### config.mk
export PLATFORM = ihp-sg13g2
export DESIGN_NAME = spi_byte_phy
export DESIGN_NICKNAME = d
export VERILOG_FILES = /design/src/rtl/spi_byte_phy.sv
export SDC_FILE = /design/constraint.sdc
export NUM_CORES = 1
export LEC_CHECK = 0
export BUFFER_PORTS_ARGS = -buffer_cell sg13g2_buf_2
export CAP_MARGIN = 30
export CORE_MARGIN = 18
export CORE_UTILIZATION = 40
export DETAILED_ROUTE_END_ITERATION = 7
export SLEW_MARGIN = 20
export SYNTH_ARGS = -nofsm -noshare
export SYNTH_HDL_FRONTEND = slang
export SYNTH_SLANG_ARGS = --single-unit
### constraint.sdc
create_clock -name Clk -period 2.5 [get_ports Clk]
set_input_delay 0.25 -clock Clk [delete_from_list [all_inputs] [get_ports Clk]]
set_output_delay 0.25 -clock Clk [all_outputs]
set_load 0.03 [all_outputs]
### src/rtl/spi_byte_phy.sv
// SPI mode-0 MSB-first byte serializer/deserializer with divider, clock stretch, abort, 0xFF wait filter.
// Latency: byte occupies 16*(Divider+1) Clk cycles plus any stretch; RxValid pulses on the first IDLE cycle.
// Backpressure: TxReady high only in IDLE; optional wait timeout enabled by `define SPI_PHY_TIMEOUT_EN.
module spi_byte_phy #(
    parameter int DIV_W         = 8,
    parameter int TIMEOUT_BYTES = 1024
) (
    input  logic             Clk,
    input  logic             Reset,
    input  logic [7:0]       TxData,
    input  logic             TxValid,
    output logic             TxReady,
    input  logic             WaitMode,
    input  logic             Abort,
    input  logic [DIV_W-1:0] Divider,
    input  logic             ClockStretch,
    output logic [7:0]       RxData,
    output logic             RxValid,
    output logic             Busy,
    output logic             TimeoutErr,
    output logic             SPIDo,
    input  logic             SPIDi,
    output logic             SPIClk
);

    typedef enum logic [1:0] {IDLE, LOW, HIGH} state_t;

    state_t           state, state_nxt;
    logic [DIV_W-1:0] div_q, div_q_nxt, div_cnt, div_cnt_nxt;
    logic [2:0]       bit_cnt, bit_cnt_nxt;
    logic [7:0]       tx_sh, tx_sh_nxt, rx_sh, rx_sh_nxt;
    logic             abort_pend, abort_pend_nxt;
    logic             do_nxt;
    logic             byte_done;
    logic             terminal;
    logic             abort_now;

    assign terminal = (div_cnt == div_q);
    assign abort_now = abort_pend | Abort;

    always_comb begin
        state_nxt      = state;
        div_q_nxt      = div_q;
        div_cnt_nxt    = div_cnt;
        bit_cnt_nxt    = bit_cnt;
        tx_sh_nxt      = tx_sh;
        rx_sh_nxt      = rx_sh;
        abort_pend_nxt = abort_pend;
        do_nxt         = SPIDo;
        byte_done      = 1'b0;
        case (state)
            IDLE: begin
                if (TxValid) begin
                    state_nxt      = LOW;
                    div_q_nxt      = Divider;
                    div_cnt_nxt    = '0;
                    bit_cnt_nxt    = '0;
                    tx_sh_nxt      = TxData;
                    do_nxt         = TxData[7];
                    abort_pend_nxt = 1'b0;
                end
            end
            LOW: begin
                // Abort wins over stretch; a low phase may be cut short.
                if (Abort) begin
                    state_nxt = IDLE;
                    do_nxt    = 1'b1;
                end else if (!terminal) begin
                    div_cnt_nxt = div_cnt + 1'b1;
                end else if (!ClockStretch) begin
                    state_nxt   = HIGH;
                    div_cnt_nxt = '0;
                    rx_sh_nxt   = {rx_sh[6:0], SPIDi};
                end
            end
            HIGH: begin
                if (!terminal) begin
                    div_cnt_nxt    = div_cnt + 1'b1;
                    abort_pend_nxt = abort_now;
                end else begin
                    div_cnt_nxt    = '0;
                    abort_pend_nxt = 1'b0;
                    if (abort_now) begin
                        state_nxt = IDLE;
                        do_nxt    = 1'b1;
                    end else if (bit_cnt == 3'd7) begin
                        state_nxt = IDLE;
                        do_nxt    = 1'b1;
                        byte_done = 1'b1;
                    end else begin
                        state_nxt   = LOW;
                        bit_cnt_nxt = bit_cnt + 1'b1;
                        tx_sh_nxt   = {tx_sh[6:0], 1'b0};
                        do_nxt      = tx_sh[6];
                    end
                end
            end
            default: state_nxt = IDLE;
        endcase
    end

    // SPIClk comes from its own flop so it cannot glitch on state decode.
    always_ff @(posedge Clk or posedge Reset) begin
        if (Reset) begin
            state      <= IDLE;
            div_q      <= '0;
            div_cnt    <= '0;
            bit_cnt    <= '0;
            tx_sh      <= '0;
            rx_sh      <= '0;
            abort_pend <= 1'b0;
            SPIDo      <= 1'b1;
            SPIClk     <= 1'b0;
        end else begin
            state      <= state_nxt;
            div_q      <= div_q_nxt;
            div_cnt    <= div_cnt_nxt;
            bit_cnt    <= bit_cnt_nxt;
            tx_sh      <= tx_sh_nxt;
            rx_sh      <= rx_sh_nxt;
            abort_pend <= abort_pend_nxt;
            SPIDo      <= do_nxt;
            SPIClk     <= (state_nxt == HIGH);
        end
    end

    assign TxReady = (state == IDLE);
    assign Busy    = (state != IDLE);

    logic token;
    logic is_ff;
    logic filtering;
    logic timeout_hit;
    logic deliver;

    assign is_ff     = (rx_sh == 8'hFF);
    assign filtering = WaitMode & ~token;
    assign deliver   = byte_done & (~filtering | ~is_ff | timeout_hit);

    always_ff @(posedge Clk or posedge Reset) begin
        if (Reset) begin
            RxData  <= 8'h00;
            RxValid <= 1'b0;
            token   <= 1'b0;
        end else begin
            RxValid <= deliver;
            if (deliver)
                RxData <= rx_sh;
            if (!WaitMode || Abort)
                token <= 1'b0;
            else if (byte_done && !is_ff)
                token <= 1'b1;
        end
    end

`ifdef SPI_PHY_TIMEOUT_EN
    localparam int TO_W = $clog2(TIMEOUT_BYTES + 1);
    logic [TO_W-1:0] to_cnt;

    assign timeout_hit = filtering & is_ff & (to_cnt == TO_W'(TIMEOUT_BYTES));

    always_ff @(posedge Clk or posedge Reset) begin
        if (Reset) begin
            to_cnt     <= '0;
            TimeoutErr <= 1'b0;
        end else begin
            TimeoutErr <= byte_done & timeout_hit;
            if (!WaitMode || Abort || deliver)
                to_cnt <= '0;
            else if (byte_done && filtering && is_ff)
                to_cnt <= to_cnt + 1'b1;
        end
    end
`else
    assign timeout_hit = 1'b0;
    assign TimeoutErr  = 1'b0;
`endif

endmodule

==> results of run 1 <==
==> logic make-up after synthesis <==
logic type | synth area share, %
flip-flops | 53.82
buffers and inverters | 4.319
other | 0.1661
XOR/XNOR | 3.322
AND/OR/NAND/NOR | 15.91
multiplexers | 13.70
AO/OA/AOI/OAI | 8.761
==> synth_stat cells, drive strengths merged, types with 3 or more instances <==
| library cell | number | area share [%] |
|---|---|---|
| nand4 | 5 | 1.2 |
| inv | 13 | 1.6 |
| nor2 | 4 | 0.83 |
| dfrbpq | 48 | 54 |
| a21o | 8 | 2.3 |
| or4 | 9 | 3.0 |
| nand2b | 5 | 1.0 |
| nand2 | 10 | 1.7 |
| xor2 | 9 | 3.0 |
| o21ai | 13 | 2.7 |
| nor2b | 3 | 0.62 |
| nand3 | 12 | 2.5 |
| and3 | 3 | 0.87 |
| buf | 11 | 2.7 |
| nor4 | 4 | 1.2 |
| or2 | 3 | 0.62 |
| nor3 | 5 | 1.2 |
| a21oi | 14 | 2.9 |
| mux2 | 33 | 14 |
==> sequential cells by signal, summed over array words and instances (netlist names), 3 cells and up <==
register / cells
tx_sh: 7
rx_sh: 8
RxData: 8
div_cnt: 8
div_q: 8
bit_cnt: 3
==> per-layer routing <==
layer | track usage [%] | vias to the layer above
Metal5 | 0 | -
Metal3 | 8.190 | 16
Metal1 | - | 922
Metal2 | 13.96 | 794
Metal4 | 0 | 0
==> through the flow <==
step | cell area (sq um) | setup WS [ns] | hold WS [ns] | instances
after global routing | 4801 | 0.6090 | 0.1495 | 268
after floorplan | 4369 | 1.124 | 0.2612 | 221
after detailed placement | 4670 | 0.7765 | 0.2794 | 259
after global placement | 4670 | 0.8278 | 0.2732 | 259
final | 4801 | 0.7775 | 0.1741 | 268
after CTS | 4801 | 0.7699 | 0.1558 | 268
==> area by class of cell <==
class | instances | area, sq um | share of cell area, %
inverters | 13 | 70.76 | 1.474
multi-input cells | 148 | 1822 | 37.94
repair buffers | 49 | 419.1 | 8.730
flip-flops and latches | 48 | 2351 | 48.98
tie cells | 1 | 7.258 | 0.1512
clock buffers | 9 | 130.6 | 2.721
==> critical path, cell delays in order (launching register included) <==
cell and delay (ns):
dfrbpq_1 0.28, xor2_1 0.12, or4_1 0.28, nor2_2 0.15, nand4_1 0.54, mux2_1 0.24
==> final timing paths <==
path	start	endpoint	slack, ns	cells after the start
hold reg to reg	SPIDo	SPIDo	0.29	2
setup / recovery	div_cnt[0]	RxData[0]	0.78	5
hold / removal	WaitMode	RxValid	0.17	2
setup reg to reg	div_cnt[0]	RxData[0]	0.78	5
max in group asynchronous	Reset	tx_sh[5]	1.57	4
min in group asynchronous	Reset	div_cnt[5]	0.39	2
==> report_power, final <==
part / switching (uW) / internal [uW]
registers: 60.3 / 1170
logic: 116 / 111
clock network: 158 / 132
==> results.cfg, run 1 <==
[timing]
finalMaxSlewViolations = 0
hold_viol_final = 0
fin_crit_ns = 1.723
tightest_slew_ns = 0.6027
drv_fanout = 0
max_freq_mhz = 580.5
post-route-period-util_pct = 68.90
relSlewSlack_pct = 75.96
tns_ns = 0
fin_skew_ns = 0.005029
rsz0062_at_grt = false
setup_viol = 0

[route]
wl_metal2_um = 3840
drt-initial-drc-count = 101
wl_metal4_um = 86
ant_nets = 0
firstDrtPassIters = 4
viasPerCell = 6.463
top_layer = Metal4
wl_metal3_um = 3306
drcViolationCount = 0
wire_per_inst_um = 26.99
drt-total-wl_um = 7233
num_vias = 1732

[clock_network]
cts_buffers = 9
cts_tree = built
hold_buffers = 0
cts_setup_buffers = 0
cts.sink_count = 48
cts_max_path_buffers = 2
cts.repair.resized = 0
clock_latency_ns = 0.23
clk_pin_slew_worst_paths_ns = 0.05
cts_max_level = 3
root_buffer = buf_4

[floorplan]
die_width_um = 140.5
fp-row-count = 27
fp.dieH_um = 140.5
n_tap_cell = 0
die-area_sq_um = 19740
pin_count = 37
start_util_pct = 41.10
core_sq_um = 10630

[outcome]
run_status = finished, final reports clean

[logic_synthesis]
yosysWarnings = 1
syn_inst = 221
synth-seq-area-share_pct = 53.82
ys_types = 31
avgSynthCellArea_sq_um = 19.77
syn_nets = 244
synth_seq_cells = 48
synthFlopType = dfrbpq_1
synth_area_sq_um = 4369

[global_routing]
grt_overflow_total = 0
antenna_found_initial = 0
grt_use_total_pct = 5.362
grt_pass1_vias = 1759
grt_max_degree = 9
grt_pass1_wl_um = 11600

[final_layout]
final_cell_mix = dfrbpq_1, buf_2, mux2_1
layout_commonest_cell = dfrbpq_1
n_antenna_cell = 0
drive_gt1_share_pct = 17.91
nNetsFinal = 293
area_delta_synth_final_pct = 9.884
final_util_pct = 45.16
nFillCells = 638

[power_and_ir_drop]
p_per_area_nw_per_um2 = 363.9
leakage_uw = 0.3837
vdd_ir_drop_max_uv = 2176
p_total_uw = 1747

[placement]
routabilityCongestion = 0.4744
detailedPlacementHpwl_um = 5572
portBuffers = 35

[critical_path]
critPathRequiredTime_ns = 2.62
crit_path_start_kind = flop
path_max_fanout = 8
cp.arrival_ns = 1.84
worstSetupPathType = flop to flop
end_kind = flop

[min_path]
min_path_type = input port to flop

[run]
max_cap_violations = 0
No activity file was read; power rests on OpenSTA's default activity.
==> inputs of run 2 (changes only) <==
clock period = 1.5 ns   (was 2.5 ns; I/O delays follow)
==> run 2 against run 1 <==
Effect of this change:
- global-route usage is 0.056 points higher
- critical path type unchanged
- cell count increased by 3.0%
- setup slack worse by 0.65 ns
- critical endpoint is now rx_sh[3]
- highest routed layer unchanged
- hold slack worse by 0.10 ns
- critical path depth is the same
- die area stayed put
- final area is 1.3% higher
- register-to-register slack got worse by 0.65 ns
- largest cell class unchanged
- flip-flop and latch count unchanged
- sequential share of layout area decreased by 0.64 points
- combinational power increased by 79%
- count of clock-buffer cells in the layout did not move
==> results.cfg, run 2 (same netlist as run 1, synthesis figures left out) <==
[outcome]
run_status = finished, final reports clean

[route]
drcViolationCount = 0
ant_nets = 0
num_vias = 1751
wire_per_inst_um = 26.00
drt-total-wl_um = 7176
wl_metal2_um = 3778
wl_metal3_um = 3312
top_layer = Metal4
viasPerCell = 6.344
firstDrtPassIters = 4
wl_metal4_um = 85
drt-initial-drc-count = 126

[clock_network]
cts_tree = built
cts_max_level = 3
cts_max_path_buffers = 2
cts_setup_buffers = 0
clk_pin_slew_worst_paths_ns = 0.04
cts_buffers = 9
root_buffer = buf_4
cts.repair.resized = 0
cts.sink_count = 48
hold_buffers = 0
clock_latency_ns = 0.23

[timing]
max_freq_mhz = 726.9
post-route-period-util_pct = 91.71
hold_viol_final = 0
fin_crit_ns = 1.376
setup_slack_ns = 0.1243
finalMaxSlewViolations = 0
hold-worst-slack_ns = 0.07135
tns_ns = 0
tightest_slew_ns = 0.3186
drv_fanout = 0
fin_skew_ns = 0.004582
rsz0062_at_grt = false
relSlewSlack_pct = 87.29
setup_viol = 0

[final_layout]
regArea_sq_um = 2351
final_cell_mix = dfrbpq_1, buf_2, mux2_1
nFillCells = 629
layout_commonest_cell = dfrbpq_1
final_util_pct = 45.76
area_delta_synth_final_pct = 11.34
multi_input_area_sq_um = 1822
n_antenna_cell = 0
nNetsFinal = 301
drive_gt1_share_pct = 18.48

[placement]
place_ws_ns = 0.1232
routabilityCongestion = 0.4732
detailedPlacementHpwl_um = 5529
portBuffers = 35

[power_and_ir_drop]
p_per_area_nw_per_um2 = 599.8
vdd_ir_drop_max_uv = 6732
leakage_uw = 0.3821
p_total_uw = 2917

[critical_path]
reg2reg_depth = 5
end_kind = flop
path_max_fanout = 7
cp.arrival_ns = 1.50
worstSetupPathType = flop to flop
crit-reg2reg-capture = rx_sh[3]
reg2reg_slack_ns = 0.12
crit_path_start_kind = flop
timing.rr.start = div_cnt[4]
critPathRequiredTime_ns = 1.62

[global_routing]
grt_max_degree = 9
grt_pass1_vias = 1902
grt_pass1_wl_um = 11830
antenna_found_initial = 0
grt_use_total_pct = 5.419
grt_overflow_total = 0

[floorplan]
start_util_pct = 41.10
core_sq_um = 10630
fp.dieH_um = 140.5
fp-row-count = 27
pin_count = 37
n_tap_cell = 0
die_width_um = 140.5
die-area_sq_um = 19740

[min_path]
min_path_type = input port to flop
min_from = WaitMode
hold-path-endpoint = RxValid
hold_depth = 2

[run]
max_cap_violations = 0
## run 2: final cells by class
type | count | area share (%)
clock buffer | 9 | 2.686
sequential | 48 | 48.34
timing repair buffer | 57 | 9.922
multi-input combinational | 148 | 37.45
tie | 1 | 0.1492
inverter | 13 | 1.455
## run 2: how the worst max path moves through the flow
| stage | from | to |
|---|---|---|
| 2_1_floorplan | SPIClk | tx_sh[1] |
| 6_report | div_cnt[4] | rx_sh[3] |
| 4_1_cts | div_cnt[4] | div_cnt[0] |
| 3_5_place_dp | div_cnt[4] | div_cnt[0] |
| 3_3_place_gp | div_cnt[4] | div_cnt[0] |
| 5_1_grt | div_cnt[0] | rx_sh[3] |
## run 2: metrics by stage
stage	std cells	area, sq um
final	276	4864
after CTS	276	4863
after global routing	276	4864
after detailed placement	267	4732
after floorplan	221	4369
after global placement	267	4732
## run 2: per-layer routing
layer | vias to the layer above | track usage (%)
Metal1 | 939 | -
Metal2 | 789 | 13.54
Metal5 | - | 0
Metal3 | 23 | 8.710
Metal4 | 0 | 0
## run 2: critical path, stage by stage, from the launching register on
cell and delay (ns):
dfrbpq_1 0.24, xor2_1 0.14, or4_1 0.30, nor4_2 0.21, buf_1 0.19, mux2_1 0.19
## run 2: where the power goes
| part | internal [uW] | switching (uW) | total (uW) |
|---|---|---|---|
| logic | 193 | 215 | 408 |
| registers | 1950 | 81.4 | 2030 |
| clock network | 220 | 260 | 481 |
| total | 2360 | 556 | 2920 |
==> inputs of run 3 (changes only) <==
ABC_AREA = 1   (was unset)
CELL_PAD_IN_SITES_DETAIL_PLACEMENT = 1   (was unset)
CELL_PAD_IN_SITES_GLOBAL_PLACEMENT = 2   (was unset)
CORE_UTILIZATION = 34   (was 40)
PLACE_DENSITY_LB_ADDON = 0.1   (was unset)
==> run 3 against run 2 <==
Effect of this change:
- sequential share of layout area grew 0.13 points
- wire length grew 12%
- setup slack gained 0.048 ns
- hold slack lost 0.0019 ns
- flip-flop and latch count is the same
- non-clock buffer count shrank 2
- sequential power shrank 2%
- critical path type unchanged
- critical endpoint is now tx_sh[1]
- largest power group unchanged
==> results.cfg, run 3 <==
[outcome]
run_status = finished, final reports clean

[global_routing]
grt_overflow_total = 0
grt_pass1_wl_um = 13040
antenna_found_initial = 0
grt_max_degree = 9
grt_use_total_pct = 5.385
grt_pass1_vias = 2114

[final_layout]
n_antenna_cell = 0
layout_commonest_cell = nand2_1
regArea_sq_um = 2351
nFillCells = 884
final_cell_mix = nand2_1, dfrbpq_1, buf_2
nNetsFinal = 349
drive_gt1_share_pct = 20.06
multi_input_area_sq_um = 1706
area_delta_synth_final_pct = 12.21
final_area_sq_um = 4852

[placement]
routabilityCongestion = 0.4845
detailedPlacementHpwl_um = 6304
postPlaceCellArea_sq_um = 4719
portBuffers = 35

[route]
drt-total-wl_um = 8006
drcViolationCount = 0
ant_nets = 0
firstDrtPassIters = 4
num_vias = 1839
wire_per_inst_um = 24.71
viasPerCell = 5.676
drt-initial-drc-count = 63

[timing]
max_freq_mhz = 753.0
setup_viol = 0
rsz0062_at_grt = false
finalMaxSlewViolations = 0
relSlewSlack_pct = 88.54
drv_fanout = 0
tns_ns = 0
post-route-period-util_pct = 88.54
hold_viol_final = 0
fin_skew_ns = 0.007535
fin_crit_ns = 1.328
tightest_slew_ns = 0.2874

[logic_synthesis]
synth_common_cells = nand2_1, dfrbpq_1, o21ai_1, inv_1, nand3_1
synth_seq_cells = 48
synth.most_common_cell = nand2_1
synth-seq-area-share_pct = 54.39
syn_inst = 267
syn_nets = 290
ys_types = 27
synthFlopType = dfrbpq_1
avgSynthCellArea_sq_um = 16.19
synth_top_cell_by_area = dfrbpq_1
synth_area_sq_um = 4324
yosysTopAreaCellShare_pct = 54.39
yosysWarnings = 1
synthTopCellsByArea = dfrbpq_1, nand2_1, o21ai_1

[critical_path]
critPathRequiredTime_ns = 1.62
cp.arrival_ns = 1.45
crit_path_start_kind = flop
timing.rr.start = SPIClk
end_kind = flop
path_cells = nand2_2, inv_4, nand3_1, nor2_1, nand3_1, nand2_2, buf_2, nor2_1, a21oi_1
reg2reg_slack_ns = 0.17
path_max_fanout = 8
reg2reg_depth = 9
cp_slowest_stage_delay_ns = 0.23
crit-reg2reg-capture = tx_sh[1]
worstSetupPathType = flop to flop
cp_slowest_cell = dfrbpq_1

[clock_network]
cts_max_level = 3
root_buffer = buf_4
cts_max_path_buffers = 2
cts_setup_buffers = 0
cts.repair.resized = 0
cts_buffers = 9
hold_buffers = 0
clock_latency_ns = 0.24
clk_pin_slew_worst_paths_ns = 0.05
cts_tree = built
cts.sink_count = 48

[power_and_ir_drop]
leakage_uw = 0.4587
vdd_ir_drop_max_uv = 5406
p_total_uw = 2846
p_per_area_nw_per_um2 = 586.5

[floorplan]
fp.dieH_um = 148.8
die_width_um = 148.8
fp-row-count = 29
die-area_sq_um = 22130
start_util_pct = 35.12
core_sq_um = 12310
n_tap_cell = 0
pin_count = 37

[run]
max_cap_violations = 0

[min_path]
hold_depth = 2
hold-path-endpoint = RxValid
min_path_type = input port to flop
min_from = WaitMode
==> run 3: changes by cell type in the layout (fill, tap and decap cells not counted), sizes merged, moves of 6 or more <==
cell   previous run  this run
or4               9         0
mux2             33         9
a21oi            14         8
xnor2             1        11
o21ai            13        30
nand2            10        67
xor2              9         2
inv              13        31
a21o              8         0
nor2              4        17
==> run 3: critical path: cells and delay by family (launching register included) <==
kind / cells / cell delay (ns)
AOI/OAI and AO/OA: 1 / 0.06
and+or+nand+nor: 6 / 0.70
DFF: 1 / 0.23
buffers and inverters: 2 / 0.22
==> run 3: cell families (layout without fill, tap and decap cells) <==
logic type / Yosys count / after routing / synth area share, %
AOI/OAI and AO/OA: 40 / 40 / 8.475
xor gates and xnor gates: 13 / 13 / 4.364
buffers and inverters: 38 / 95 / 6.001
DFF: 48 / 48 / 54.39
muxes: 9 / 9 / 3.777
other: 1 / 1 / 0.1679
and+or+nand+nor: 118 / 118 / 22.83
==> run 3: final cells by class <==
| type | count | area share, % |
|---|---|---|
| Inverter | 31 | 3.665 |
| Sequential cell | 48 | 48.47 |
| Timing Repair Buffer | 55 | 9.873 |
| Multi-Input combinational cell | 180 | 35.15 |
| Tie cell | 1 | 0.1496 |
| Clock buffer | 9 | 2.693 |
==> run 3: power by group <==
group          total, uW  switching (uW)  internal [uW]
Clock                498             277            221
Sequential          1990            65.8           1920
Combinational        361             207            154
==> run 3: per-layer routing <==
metal	up-vias	wire length, um	GRT usage, %	share of wire [%]
Metal4	0	22	0	0.27
Metal1	1010	-	-	-
Metal2	824	4147	12.52	52
Metal5	-	0	0	0
Metal3	5	3835	9.344	48
==> run 3: per-stage QoR <==
step	util (%)	worst slack, ns	hold WS [ns]	std cells
after global routing	39.40	0.03422	0.05714	324
after detailed placement	38.33	0.1188	0.2808	315
after global placement	38.33	0.08083	0.2778	315
after CTS	39.39	0.09569	0.05796	324
final	39.40	0.1720	0.06947	324
after floorplan	-	0.2655	0.2258	267
==> run 3: how the worst max path moves through the flow <==
stage            from        to  slack (ns)
6_report       SPIClk  tx_sh[1]        0.17
4_1_cts        SPIClk  tx_sh[1]         0.1
3_5_place_dp   SPIClk  tx_sh[1]        0.12
3_3_place_gp   SPIClk  tx_sh[1]        0.08
5_1_grt        SPIClk  tx_sh[4]        0.03
2_1_floorplan  SPIClk  tx_sh[3]        0.27
